**src/rtl/pipe_stage.sv**
```systemverilog
// rtl/pipe_stage.sv - generic valid/ready inter-stage pipeline register
//
// Carries an opaque DATA_W payload between CPU stages. It supports a valid/ready
// handshake, flush (bubble insertion) and a saturating stall counter.
//
// Build option: define PIPE_SKID_EN for the two-entry skid build. In that build
// in_ready is registered, so it never depends combinationally on out_ready.
// When the macro is undefined, the block is a single-entry register with the
// classic in_ready = !out_valid || out_ready.
//
// Ports:
//   clk, rst             clock; synchronous active-high reset
//   flush                drop every held entry and any payload offered this cycle
//   in_valid/in_ready    upstream handshake, with payload in_data
//   out_valid/out_ready  downstream handshake, with payload out_data
//   stall_cnt            saturating count of cycles with out_valid && !out_ready
//   stall_clr            synchronous clear of stall_cnt (wins over increment)

module pipe_stage #(
  parameter int                DATA_W    = 32,
  parameter logic [DATA_W-1:0] RESET_VAL = {DATA_W{1'b0}},
  parameter int                CNT_W     = 16
) (
  input  logic              clk,
  input  logic              rst,
  input  logic              flush,
  input  logic              in_valid,
  output logic              in_ready,
  input  logic [DATA_W-1:0] in_data,
  output logic              out_valid,
  input  logic              out_ready,
  output logic [DATA_W-1:0] out_data,
  output logic [CNT_W-1:0]  stall_cnt,
  input  logic              stall_clr
);

  typedef enum logic [1:0] {
    S_EMPTY = 2'd0,
    S_ONE   = 2'd1,
    S_TWO   = 2'd2
  } state_t;

  state_t            state_q, state_d;
  logic [DATA_W-1:0] data_q, data_d;
  logic [CNT_W-1:0]  stall_q;
  logic              in_fire, out_fire;

  assign in_fire  = in_valid && in_ready;
  assign out_fire = out_valid && out_ready;

`ifdef PIPE_SKID_EN
  logic [DATA_W-1:0] skid_q, skid_d;
  logic              ready_q;
`endif

  // State register
  always_ff @(posedge clk) begin
    if (rst) begin
      state_q <= S_EMPTY;
    end else begin
      state_q <= state_d;
    end
  end

  // Next-state logic; flush overrides every transfer
  always_comb begin
    state_d = state_q;
    if (flush) begin
      state_d = S_EMPTY;
    end else begin
      case (state_q)
        S_EMPTY: if (in_fire) state_d = S_ONE;
        S_ONE: begin
          if (in_fire && !out_fire) begin
`ifdef PIPE_SKID_EN
            state_d = S_TWO;
`else
            state_d = S_ONE;
`endif
          end else if (!in_fire && out_fire) begin
            state_d = S_EMPTY;
          end
        end
        S_TWO:   if (out_fire) state_d = S_ONE;
        default: state_d = S_EMPTY;
      endcase
    end
  end

  // Outputs decoded from state and storage
  always_comb begin
    out_valid = (state_q != S_EMPTY);
    out_data  = data_q;
`ifdef PIPE_SKID_EN
    in_ready  = ready_q;
`else
    in_ready  = !out_valid || out_ready;
`endif
  end

  // Payload steering. The output register only changes on fill, out_fire,
  // flush or rst, so it stays stable while the stage is stalled.
  always_comb begin
    data_d = data_q;
`ifdef PIPE_SKID_EN
    skid_d = skid_q;
`endif
    if (flush) begin
      data_d = RESET_VAL;
    end else begin
      case (state_q)
        S_EMPTY: if (in_fire) data_d = in_data;
        S_ONE: begin
          if (in_fire && out_fire) begin
            data_d = in_data;
          end
`ifdef PIPE_SKID_EN
          else if (in_fire) begin
            skid_d = in_data;
          end
`endif
        end
        S_TWO: begin
`ifdef PIPE_SKID_EN
          if (out_fire) data_d = skid_q;
`endif
        end
        default: data_d = data_q;
      endcase
    end
  end

  always_ff @(posedge clk) begin
    if (rst) begin
      data_q <= RESET_VAL;
    end else begin
      data_q <= data_d;
    end
  end

`ifdef PIPE_SKID_EN
  // The skid contents need no reset: the state machine says whether they are live.
  // in_ready is registered from the next state, so it is known before out_ready arrives.
  always_ff @(posedge clk) begin
    skid_q <= skid_d;
    if (rst) begin
      ready_q <= 1'b1;
    end else begin
      ready_q <= (state_d != S_TWO);
    end
  end
`endif

  // Stall counter: saturating; clear wins; flush leaves it alone
  always_ff @(posedge clk) begin
    if (rst || stall_clr) begin
      stall_q <= '0;
    end else if (out_valid && !out_ready && (stall_q != {CNT_W{1'b1}})) begin
      stall_q <= stall_q + CNT_W'(1);
    end
  end

  assign stall_cnt = stall_q;

endmodule

```
**config.mk**
```make
export PLATFORM = ihp-sg13g2
export DESIGN_NAME = pipe_stage
export DESIGN_NICKNAME = d
export VERILOG_FILES = /design/src/rtl/pipe_stage.sv
export SDC_FILE = /design/constraint.sdc
export NUM_CORES = 1
export LEC_CHECK = 0
export BUFFER_PORTS_ARGS = -buffer_cell sg13g2_buf_4
export CAP_MARGIN = 30
export CORE_MARGIN = 18
export CORE_UTILIZATION = 45
export CTS_CLUSTER_DIAMETER = 30
export DETAILED_ROUTE_END_ITERATION = 12
export HOLD_SLACK_MARGIN = 0.05
export PLACE_DENSITY = 0.87
export SYNTH_ARGS = -nofsm -noshare
export SYNTH_HDL_FRONTEND = slang
export SYNTH_SLANG_ARGS = --single-unit
```
**constraint.sdc**
```tcl
create_clock -name clk -period 1.1 [get_ports clk]
set_clock_uncertainty 0.05 [all_clocks]
set_input_delay 0.22 -clock clk [delete_from_list [all_inputs] [get_ports clk]]
set_output_delay 0.22 -clock clk [all_outputs]
set_load 0.02 [all_outputs]
```
Word-level counts from Yosys, hierarchy flattened:

Cells that the tools add are included.

* register bits: 50
* latch bits: 0
* memory bits (writable): 0
* ROM bits: 0
* input port bits: 38
* output and inout port bits: 50
* word-level logic and storage cells: 38
* memories kept: 0

* $add $sub $neg: 1
* multipliers: 0
* div/mod/pow operators: 0
* order comparisons: 0
* eq/ne operators: 7
* shift operators: 0
* mux-type cells: 8
* bitwise gates (word level): 0
* reductions and logical operators: 19

Operators with widths (number)
* two-way mux 32 bit: 2
* case mux 32 bit (2 select lines): 1
* adder 16 x 1 -> 16 bit, second input constant: 1
* inequality test 16 bit, second input constant: 1
* two-way mux 2 bit: 4
* logical AND 1 bit: 7
* inequality test 2 bit, second input constant: 3
* case mux 2 bit (3 select lines): 1
* AND reduction 3 bit: 2
* zero test 1 bit: 4
* nonzero test 2 bit: 2
* inequality test 3 bit, second input constant: 1
* equality test 2 x 1 -> 1 bit, second input constant: 1
* equality test 2 bit, second input constant: 1
* zero test 2 bit: 1
* logical OR 1 bit: 2
* OR reduction 2 bit: 1

Logic depth before layout (Yosys ltp):

Gate-level depths: netlist of the first run.

* word-level depth: 9
* gate-level depth with buffers: 6

Least setup slack after synthesis of the first run:

Ideal clock, no wire load.

* path kind: reg-to-reg
* start: reg state_q[0]
* end: reg stall_q[10], in the netlist stall_cnt[10]
* arrival time: 1.094 ns
* path slack: -0.166 ns
* cell stages (with the launch flop): 6
* path through: dfrbpq_1 > nor2b_2 > inv_2 > nor4_2 > and4_1 > mux2_1

* longest elaborated chain between the ends: 3

Ends and longest elaborated chain
* from (decl): RTL line 43 `state_t state_q, state_d;`
* from (signal assigned): RTL line 61 `state_q <= state_d;`
* nonzero test 2 bit: RTL line 92 `out_valid = (state_q != S_EMPTY);`
* logical AND 1 bit (2 in a row): RTL line 158 `end else if (out_valid && !out_ready && (stall_q != {CNT_W{1'b1}})) begin`
* to (signal assigned): RTL line 159 `stall_q <= stall_q + CNT_W'(1);`
* to (decl): RTL line 45 `logic [CNT_W-1:0] stall_q;`

No other way between the ends.
A chain may end at the register's enable or synchronous reset.

Worst setup path in the final report of the first run:

* start: reg stall_q[4], in the netlist stall_cnt[4]
* end: reg stall_q[12], in the netlist stall_cnt[12]

* longest elaborated chain between the ends: 2

Ends and longest elaborated chain
* branches (longest 2 deep; another with adder 16 x 1 -> 16 bit)

Parallel ways; which one is timed is not known.

==> summary.md, run 1 <==
| Metric | Value |
|---|---|
| Status | `finished, final reports clean` |
| Power density cells | `552.7 mW/mm^2` |
| Flops & latches, synth | `49` |
| Top Ports | `between 80 and 90` |
| Clock sink count | `just under 50` |
| Cell variety after synth | `24` |
| Top cell type's share of synthesized area | `between 50 and 60%` |
| Vias in the first global route | `between 2000 and 2500` |
| Tapcell Cnt | `0` |
| Post-route antenna net violation count | `0` |
| Util after Layout | `between 70% and 80%` |
| FP Rows | `24` |
| Cell Chain, Critical Path | `nand4_1, buf_2, or4_1, buf_4, or3_1, a21oi_1` |
| Drt initial violations | `105` |
| YS warnings | `1` |
| Delay-heaviest family, CP | `simple AND/OR/NAND/NOR gates` |
| # setup viols final | `0` |
| Max clock buf depth | `2` |
| WL/cell | `~21 um` |
| Number of I/O port buffers | `slightly below 90` |
| Hold Worst Slack | `0.09842 ns` |
| Setup tns final | `0 ns` |
| First-pass GRT wire length | `approximately 15000 um` |
| Switching Fraction | `approximately 16%` |
| Post-synthesis mux area share | `less than 1%` |
| Yosys top cell by area | `dfrbpq_1` |
| Register area | `roughly 0.0024 sq mm` |
| # hold bufs at CTS | `0` |
| Peak VDD IR | `6229 uV` |
| Worst Path Buf+Inv | `2` |
| Die Height | `131.3 um` |
| Layout cell share with drive strength beyond 1 | `between 30% and 40%` |
| Worst slew pin tran | `approximately 0.25 ns` |
| Area fraction in and, or, nand and nor cells after synthesis | `between 20% and 30%` |
| Die Area | `between 0.015 and 0.02 sq mm` |
| Worst setup SP type | `register` |
| Drt pass-1 iters | `4` |
| Layout area overhead | `52.64%` |
| H-Tree Level Count | `3` |
| Crit-path max FO | `8` |
| Metal3 routed WL | `~3700 um` |
| Root buf cell | `buf_4` |
| Register share of total power | `between 70% and 80%` |
| # DRC | `0` |
| DRT Metal2 WL | `between 5000 and 6000 um` |
| Clk Latency, worst-skew pair | `0.23 ns` |
| Dpl ws | `~0.0017 ns` |
| Gate power share | `7.8%` |
| Initial antenna violation count | `0` |
| Filler cell count | `approximately 400` |
| LEAKAGE | `189.0 nW` |
| GRT Util Overall | `around 7.7%` |
| NetSw | `0.5417 mW` |
| Commonest non-fill, non-tap cell in the layout | `buf_4` |
| Clock-pin slew on the worst setup and hold paths | `around 0.050 ns` |
| Area occupied by multi-input gates | `approximately 0.0016 sq mm` |
| Compound-Gate Fraction of Synth Area | `about an eighth` |
| Nets | `around 470` |
| Worst Setup Path Type | `register to register` |
| WP data arrival | `roughly 1.1 ns` |
| Int Power | `roughly 2.9 mW` |
| Ys flop type | `dfrbpq_1` |
| DP HPWL | `about 7600 um` |
| Critical Path Sink Type | `register` |
| Max Fclk | `0.9343 GHz` |
| TritonCTS Buffers | `9` |
| Setup slack after layout | `around 0.030 ns` |
| CP max stage delay | `roughly 0.2 ns` |
| WP data required | `1.16 ns` |
| Drt via density | `about 5.1` |
| TritonCTS clock tree | `done` |
| Routed via count | `between 2000 and 2500` |
| Max-fanout violation count | `0` |
| GP Congestion | `approximately 0.54` |
| Most frequent cells in the layout | `buf_4, nand2_1, tiehi` |
| Largest net degree at the start of global routing | `9` |
| Maxcap violations | `0` |
| Area share of xor/xnor cells in the synthesized design | `0%` |
| Die X | `between 100 and 150 um` |
| Clock Power Share | `20.8%` |
| Worst slew margin | `between 90% and 100%` |
| RSZ-0062 raised after global routing | `true` |
| Hold crit path type | `input pin to register` |
| Critical-path cell with the highest stage delay | `dfrbpq_2` |
| Seq/Total Area, Yosys | `58.77%` |
| Top post-synthesis cells by area | `dfrbpq_1, nand2_1, a21oi_1, o21ai_1, nor3_1` |
| Max-slew violation count | `0` |
| Core area | `0.008578 sq mm` |
| Final Cycle Share | `97.30%` |
| Metal4 wire len | `between 100 and 150 um` |
| Mean area per synthesized cell | `16.74 sq um` |
| Cells after Synth | `between 200 and 250` |
| Fin crit period | `1.070 ns` |
| Initial Utilization | `47.61%` |
| Largest family of logic cells by synthesized area | `simple AND/OR/NAND/NOR gates` |
| Post-Syn Area | `approximately 0.004 sq mm` |
| Hold Violations, Final | `0` |
| Routed wire length | `approximately 9200 um` |
| GRT overflow | `0` |
| Ant. Diodes | `0` |
[worst min-delay path, delay by kind of cell]
| family | cells | cell delay [ns] |
|---|---|---|
| AO/OA/AOI/OAI | 1 | 0.05 |
| buffers and inverters | 1 | 0.06 |
| AND/OR/NAND/NOR | 1 | 0.03 |
[cells in the mapped netlist (2+ instances only)]
master    count
dfrbpq_1     49
inv_1         4
or3_1         5
nor4_2        2
or2_1         4
and4_1        3
nand2_1      67
and2_1        5
a21oi_1      46
nand4_1       6
nor2_1       10
nor3_1       10
buf_1        12
o21ai_1      11
[flip-flops by register name, indices dropped and copies added, names as in the netlist]
name	count
stall_cnt	16
out_data	32
state_q	1
[area by class of cell]
cell class,count,area share [%]
Sequential cell,49,38.88
Timing Repair Buffer,137,27.07
Multi-Input combinational cell,176,25.12
Tie cell,49,5.704
Clock buffer,9,2.095
Clock inverter,7,0.6112
Inverter,5,0.5239
[repair_timing]
item | 4_1_cts | 5_1_grt
gates resized for setup | 2 | 7
setup buffers | 0 | 6
pin swaps | 0 | 5
endpoints found under the setup margin | 2 | 35
[path summary, 6_finish.rpt]
| check | start | slack (ns) | depth (start not counted) | to |
|---|---|---|---|---|
| worst max-delay path | stall_cnt[4] | 0.03 | 6 | stall_cnt[12] |
| worst min-delay path | in_data[8] | 0.1 | 3 | out_data[8] |
| worst max register to register | stall_cnt[4] | 0.03 | 6 | stall_cnt[12] |
| worst min register to register | out_data[23] | 0.26 | 2 | out_data[23] |
[metal layers]
metal | global-route usage [%] | share of wire, % | vias to the layer above
Metal4 | 0 | 1.6 | 0
Metal3 | 10.56 | 40 | 30
Metal2 | 21.55 | 59 | 980
Metal1 | - | - | 1189
Metal5 | 0 | 0 | -
[through the flow]
step                cell area [sq um]  total power, mW  instances
floorplan                        4485            2.596        292
detailed placement               6002            2.759        410
global route                     6234            3.556        432
global placement                 6002            2.752        410
CTS                              6174            3.460        426
finish                           6234            3.446        432
[cells by family after synthesis]
family	Yosys count
buf+inv	18
mux	1
compound gates	57
flops	49
simple gates	118
other cells	1
[power by group through the flow]
| stage | clock network [mW] | registers [mW] | logic, mW |
|---|---|---|---|
| 6_report | 0.717 | 2.46 | 0.268 |
| 5_1_grt | 0.803 | 2.46 | 0.294 |
| 4_1_cts | 0.735 | 2.46 | 0.264 |
| 3_5_place_dp | 0 | 2.50 | 0.263 |
| 3_3_place_gp | 0 | 2.49 | 0.258 |
| 2_1_floorplan | 0 | 2.51 | 0.0833 |
No activity file was read; power rests on OpenSTA's default activity.
==> run 2, diff against run 1 <==
- CORE_ASPECT_RATIO: unset -> 0.9
==> summary.md, run 2 (synthesized netlist as in run 1, its figures left out) <==
| Metric | Value |
|---|---|
| # DRC | `0 (unchanged)` |
| DRT Metal2 WL | `5813 um (was 5442 um)` |
| Layout area overhead | `57.13% (was 52.64%)` |
| # setup viols final | `1 (was 0)` |
| Largest net degree at the start of global routing | `9 (unchanged)` |
| Drt via density | `5.192 (was 5.090)` |
| Max-fanout violation count | `0 (unchanged)` |
| Crit-path max FO | `4 (was 8)` |
| Fin crit period | `1.101 ns (was 1.070 ns)` |
| Clock sink count | `49 (unchanged)` |
| Final Cycle Share | `100.0% (was 97.30%)` |
| Post-route antenna net violation count | `0 (unchanged)` |
| Post-route design area | `0.006418 sq mm (was 0.006234 sq mm)` |
| Routed wire length | `9912 um (was 9245 um)` |
| Metal4 wire len | `329 um (was 149 um)` |
| Power density cells | `541.1 mW/mm^2 (was 552.7 mW/mm^2)` |
| Metal3 routed WL | `3768 um (was 3653 um)` |
| TritonCTS Buffers | `9 (unchanged)` |
| DP HPWL | `7974 um (was 7625 um)` |
| Most frequent cells in the layout | `buf_4, nand2_1, tiehi (unchanged)` |
| Peak VDD IR | `6477 uV (was 6229 uV)` |
| Dpl cell area | `0.006042 sq mm (was 0.006002 sq mm)` |
| FP Rows | `23 (was 24)` |
| First-pass GRT wire length | `15270 um (was 14750 um)` |
| Maxcap violations | `0 (unchanged)` |
| Status | `finished with violations (was finished, final reports clean)` |
| RSZ-0062 raised after global routing | `true (unchanged)` |
| Util after Layout | `73.93% (was 72.67%)` |
| Worst Setup Path Type | `register to primary output (was register to register)` |
| Initial Utilization | `47.05% (was 47.61%)` |
| Failing checks | `setup timing` |
| Nets | `471 (was 465)` |
| Root buf cell | `buf_4 (unchanged)` |
| Die X | `136.4 um (was 131.3 um)` |
| Vias in the first global route | `2272 (was 2298)` |
| Core area | `0.008680 sq mm (was 0.008578 sq mm)` |
| GP Congestion | `0.5420 (was 0.5414)` |
| Setup slack after layout | `-0.0005045 ns (was 0.02973 ns)` |
| Layout cell share with drive strength beyond 1 | `32.65% (was 31.25%)` |
| H-Tree Level Count | `3 (unchanged)` |
| # hold bufs at CTS | `0 (unchanged)` |
| Max Fclk | `0.9087 GHz (was 0.9343 GHz)` |
| Max-slew violation count | `0 (unchanged)` |
| GRT Util Overall | `7.987% (was 7.668%)` |
| Tapcell Cnt | `0 (unchanged)` |
| Commonest non-fill, non-tap cell in the layout | `buf_4 (unchanged)` |
| Clk Latency, worst-skew pair | `0.23 ns (about the same)` |
| Drt pass-1 iters | `5 (was 4)` |
| GRT overflow | `0 (unchanged)` |
| LEAKAGE | `192.3 nW (was 189.0 nW)` |
| Hold Violations, Final | `0 (unchanged)` |
| Worst slew pin tran | `0.1946 ns (was 0.2456 ns)` |
| WP data required | `0.83 ns (was 1.16 ns)` |
| Worst setup SP type | `register (unchanged)` |
| Max clock buf depth | `2 (unchanged)` |
| WL/cell | `22.63 um (was 21.40 um)` |
| Clock-pin slew on the worst setup and hold paths | `0.05 ns (about the same)` |
| WP data arrival | `0.83 ns (was 1.13 ns)` |
| TritonCTS clock tree | `done (unchanged)` |
| Top Ports | `88 (unchanged)` |
| Final Power | `3.472 mW (was 3.446 mW)` |
| Worst slew margin | `92.24% (was 90.21%)` |
| Max reg flops | `32 (unchanged)` |
| Critical Path Sink Type | `primary output (was register)` |
| Die Height | `126.4 um (was 131.3 um)` |
| Number of I/O port buffers | `87 (unchanged)` |
| Die Area | `0.01724 sq mm (was 0.01723 sq mm)` |
| Ant. Diodes | `0 (unchanged)` |
| Hold crit path type | `input pin to register (unchanged)` |
| Routed via count | `2274 (was 2199)` |
| Drt initial violations | `131 (was 105)` |
| Initial antenna violation count | `0 (unchanged)` |
[run 2: cell count changes in the layout (fill, tap and decap cells not counted), sizes merged]
cell	previous run	this run
buf	146	152
[run 2: metal layers]
metal | track usage (%) | part of all wire (%)
Metal5 | 0 | 0
Metal2 | 22.32 | 59
Metal3 | 10.86 | 38
Metal4 | 0 | 3.3
[run 2: area by class of cell]
| class | count | area [sq um] |
|---|---|---|
| tie | 49 | 355.6 |
| sequential | 49 | 2424 |
| timing repair buffer | 143 | 1851 |
| fill | 382 | 2263 |
| multi-input combinational | 176 | 1586 |
| clock buffer | 9 | 130.6 |
| inverter | 5 | 32.66 |
| clock inverter | 7 | 38.10 |
[run 2: final timing paths]
kind	cells past startpoint	end	slack [ns]	startpoint
worst max-delay path	5	in_ready	-0.0005	state_q[0]
worst min-delay path	3	out_data[20]	0.10	in_data[20]
worst max register to register	5	stall_cnt[10]	0.02	stall_cnt[10]
worst min register to register	2	out_data[25]	0.25	out_data[25]
[run 2: stage by stage]
stage | TNS, ns | hold slack (ns) | setup slack [ns] | std cells
global route | -0.4935 | 0.08114 | -0.06326 | 438
detailed placement | -0.3765 | 0.2432 | -0.06020 | 409
global placement | 0 | 0.2384 | 0.009888 | 409
floorplan | -0.1616 | 0.2586 | -0.1195 | 292
finish | -0.0005045 | 0.1020 | -0.0005045 | 438
CTS | -0.004404 | 0.09212 | -0.002632 | 428
[run 2: report_power, final]
| group | internal (mW) | total, mW | switching [mW] |
|---|---|---|---|
| sequential | 2.45 | 2.46 | 0.0133 |
| combinational | 0.155 | 0.294 | 0.138 |
| clock | 0.321 | 0.717 | 0.397 |
[run 2: what timing repair did]
action,in CTS,in global routing
setup endpoints to repair,13,42
hold endpoints to repair,0,0
setup buffers,3,10
pin swaps,4,11
resized for setup,8,16
[run 2: worst max-delay path, stage by stage, from the launching register on]
cell and delay [ns]:
dfrbpq_2 0.19, nor2b_2 0.13, inv_4 0.05, buf_8 0.08, buf_8 0.07, buf_8 0.07
==> run 3, diff against run 2 <==
- ABC_AREA: unset -> 1
- BUFFER_PORTS_ARGS: -buffer_cell sg13g2_buf_4 -> -buffer_cell sg13g2_buf_1
- CORE_UTILIZATION: 45 -> 46
- PLACE_DENSITY: 0.87 -> unset
- PLACE_DENSITY_LB_ADDON: unset -> 0.15
==> summary.md, run 3 <==
| Metric | Value |
|---|---|
| # setup viols final | `16 (was 1)` |
| Drt via density | `4.570 (was 5.192)` |
| # DRC | `0 (unchanged)` |
| Final Cycle Share | `134.9% (was 100.0%)` |
| Die Height | `125.7 um (was 126.4 um)` |
| Drt initial violations | `90 (was 131)` |
| Hold crit path type | `input pin to register (unchanged)` |
| Worst slew pin tran | `0.1619 ns (was 0.1946 ns)` |
| First-pass GRT wire length | `12910 um (was 15270 um)` |
| Post-Place Cells | `425 (was 409)` |
| Worst Setup Path Type | `register to register (was register to primary output)` |
| Seq/Total Area, Yosys | `58.44% (was 58.77%)` |
| Tapcell Cnt | `0 (unchanged)` |
| Initial Utilization | `47.55% (was 47.05%)` |
| TritonCTS clock tree | `done (unchanged)` |
| Most frequent cells in the layout | `buf_1, inv_1, tiehi (was buf_4, nand2_1, tiehi)` |
| Crit-path max FO | `7 (was 4)` |
| Flops & latches, synth | `49 (unchanged)` |
| Fin cells | `446 (was 438)` |
| Power density cells | `607.6 mW/mm^2 (was 541.1 mW/mm^2)` |
| Cells after Synth | `257 (was 244)` |
| WL/cell | `18.52 um (was 22.63 um)` |
| Die X | `135.6 um (was 136.4 um)` |
| Top cells by count, synth | `dfrbpq_1, inv_1, a21oi_1 (was nand2_1, dfrbpq_1, a21oi_1)` |
| RSZ-0062 raised after global routing | `true (unchanged)` |
| Core area | `0.008638 sq mm (was 0.008680 sq mm)` |
| Mean area per synthesized cell | `15.98 sq um (was 16.74 sq um)` |
| GR Util Metal2 | `17.64% (was 22.32%)` |
| Cell variety after synth | `20 (was 24)` |
| Critical Path Sink Type | `register (was primary output)` |
| Ys flop type | `dfrbpq_1 (unchanged)` |
| Routed via count | `2038 (was 2274)` |
| Max reg flops | `32 (unchanged)` |
| # hold bufs at CTS | `0 (unchanged)` |
| Clock-pin slew on the worst setup and hold paths | `0.05 ns (about the same)` |
| Die Area | `0.01704 sq mm (was 0.01724 sq mm)` |
| Max clock buf depth | `2 (unchanged)` |
| Clock sink count | `49 (unchanged)` |
| Layout cell share with drive strength beyond 1 | `11.88% (was 32.65%)` |
| Failing checks | `setup timing (unchanged)` |
| Root buf cell | `buf_4 (unchanged)` |
| Hold Violations, Final | `0 (unchanged)` |
| Ant. Diodes | `0 (unchanged)` |
| Routed wire length | `8261 um (was 9912 um)` |
| Most frequent cell after synthesis | `dfrbpq_1 (was nand2_1)` |
| Layout area overhead | `37.59% (was 57.13%)` |
| Worst slew margin | `93.54% (was 92.24%)` |
| Top post-synthesis cells by area | `dfrbpq_1, a21oi_1, o21ai_1, inv_1, nand2_1 (was dfrbpq_1, nand2_1, a21oi_1, o21ai_1, nor3_1)` |
| Metal4 Usage GRT | `0% (unchanged)` |
| H-Tree Level Count | `3 (unchanged)` |
| GRT overflow | `0 (unchanged)` |
| Max Fclk | `0.6738 GHz (was 0.9087 GHz)` |
| Post-Syn Area | `0.004108 sq mm (was 0.004084 sq mm)` |
| Clk Latency, worst-skew pair | `0.24 ns (was 0.23 ns)` |
| Filler cell count | `486 (was 382)` |
| Commonest non-fill, non-tap cell in the layout | `buf_1 (was buf_4)` |
| Top Ports | `88 (unchanged)` |
| GR Util Metal3 | `11.03% (was 10.86%)` |
| Util after Layout | `65.43% (was 73.93%)` |
| Fin crit period | `1.484 ns (was 1.101 ns)` |
| Max-slew violation count | `0 (unchanged)` |
| Maxcap violations | `0 (unchanged)` |
| WP data arrival | `1.55 ns (was 0.83 ns)` |
| Most used routing layer | `Metal2 (unchanged)` |
| Peak VDD IR | `6171 uV (was 6477 uV)` |
| Drt pass-1 iters | `4 (was 5)` |
| Worst setup SP type | `register (unchanged)` |
| WP data required | `1.17 ns (was 0.83 ns)` |
| Initial antenna violation count | `0 (unchanged)` |
| GP Congestion | `0.5263 (was 0.5420)` |
| TritonCTS Buffers | `9 (unchanged)` |
| FP Rows | `23 (unchanged)` |
| Status | `finished with violations (unchanged)` |
| Largest net degree at the start of global routing | `9 (unchanged)` |
| Top cell type's share of synthesized area | `58.44% (was 58.77%)` |
| GRT Util Overall | `6.999% (was 7.987%)` |
| Max-fanout violation count | `0 (unchanged)` |
| Number of I/O port buffers | `87 (unchanged)` |
| Post-route antenna net violation count | `0 (unchanged)` |
| Vias in the first global route | `2170 (was 2272)` |
| Setup slack after layout | `-0.3842 ns (was -0.0005045 ns)` |
| LEAKAGE | `202.3 nW (was 192.3 nW)` |
| Yosys top cell by area | `dfrbpq_1 (unchanged)` |
| Nets | `479 (was 471)` |
| DP HPWL | `6794 um (was 7974 um)` |
| YS warnings | `1 (unchanged)` |
[run 3: timing repair]
item                       4_1_cts  5_1_grt
gates resized for setup         10       14
setup buffers                    3        3
setup endpoints to repair       16       27
[run 3: kinds of logic (layout without fill, tap and decap cells)]
group                  after synthesis  after routing  share of synthesized area [%]
AO/OA/AOI/OAI                       80             80                          17.80
AND/OR/NAND/NOR                     63             63                          13.07
buffers and inverters               60            201                          9.099
flip-flops                          49             49                          58.44
XOR/XNOR                             4              4                          1.413
other                                1             49                         0.1767
[run 3: final cells by class]
type | count | area (sq um) | area share (%)
Multi-Input combinational cell | 147 | 1390 | 24.59
Timing Repair Buffer | 138 | 1067 | 18.88
Inverter | 47 | 263.1 | 4.655
Clock buffer | 9 | 130.6 | 2.311
Tie cell | 49 | 355.6 | 6.292
Sequential cell | 49 | 2408 | 42.60
Clock inverter | 7 | 38.10 | 0.6742
[run 3: worst max-delay path, cell delays in order (launching register included)]
cell      delay (ns)
dfrbpq_2        0.20
nand2_2         0.06
nor3_2          0.10
nand4_1         0.15
nor3_2          0.11
nand3_1         0.13
nor3_2          0.10
nand3_1         0.11
buf_4           0.12
buf_1           0.07
nand2_2         0.04
nand2_1         0.06
a21oi_2         0.06
[run 3: stage by stage]
step	power (mW)	hold slack [ns]	area (sq um)	setup TNS, ns	setup slack (ns)
6_report	3.434	0.1237	5652	-5.628	-0.3842
3_3_place_gp	2.734	0.2215	5354	-4.158	-0.2868
3_5_place_dp	2.740	0.2271	5354	-5.240	-0.3625
4_1_cts	3.451	0.1079	5583	-5.441	-0.3790
2_1_floorplan	2.638	0.2702	4478	-5.747	-0.4112
5_1_grt	3.566	0.09358	5652	-7.479	-0.4982
[run 3: worst paths after layout]
check	from	depth (start not counted)	end	slack [ns]
hold reg to reg	out_data[25]	2	out_data[25]	0.24
setup reg to reg	stall_cnt[1]	12	stall_cnt[6]	-0.38
setup / recovery	stall_cnt[1]	12	stall_cnt[6]	-0.38
hold / removal	in_data[13]	3	out_data[13]	0.12
[run 3: metal layers]
metal	vias up	wire, um
Metal2	837	4599
Metal1	1188	-
Metal5	-	0
Metal4	0	72
Metal3	13	3589
[run 3: report_power, final]
group,total [mW],switching (mW),internal (mW)
Clock,0.723,0.403,0.321
Combinational,0.232,0.151,0.0816
Sequential,2.48,0.0145,2.46
Total,3.43,0.568,2.87
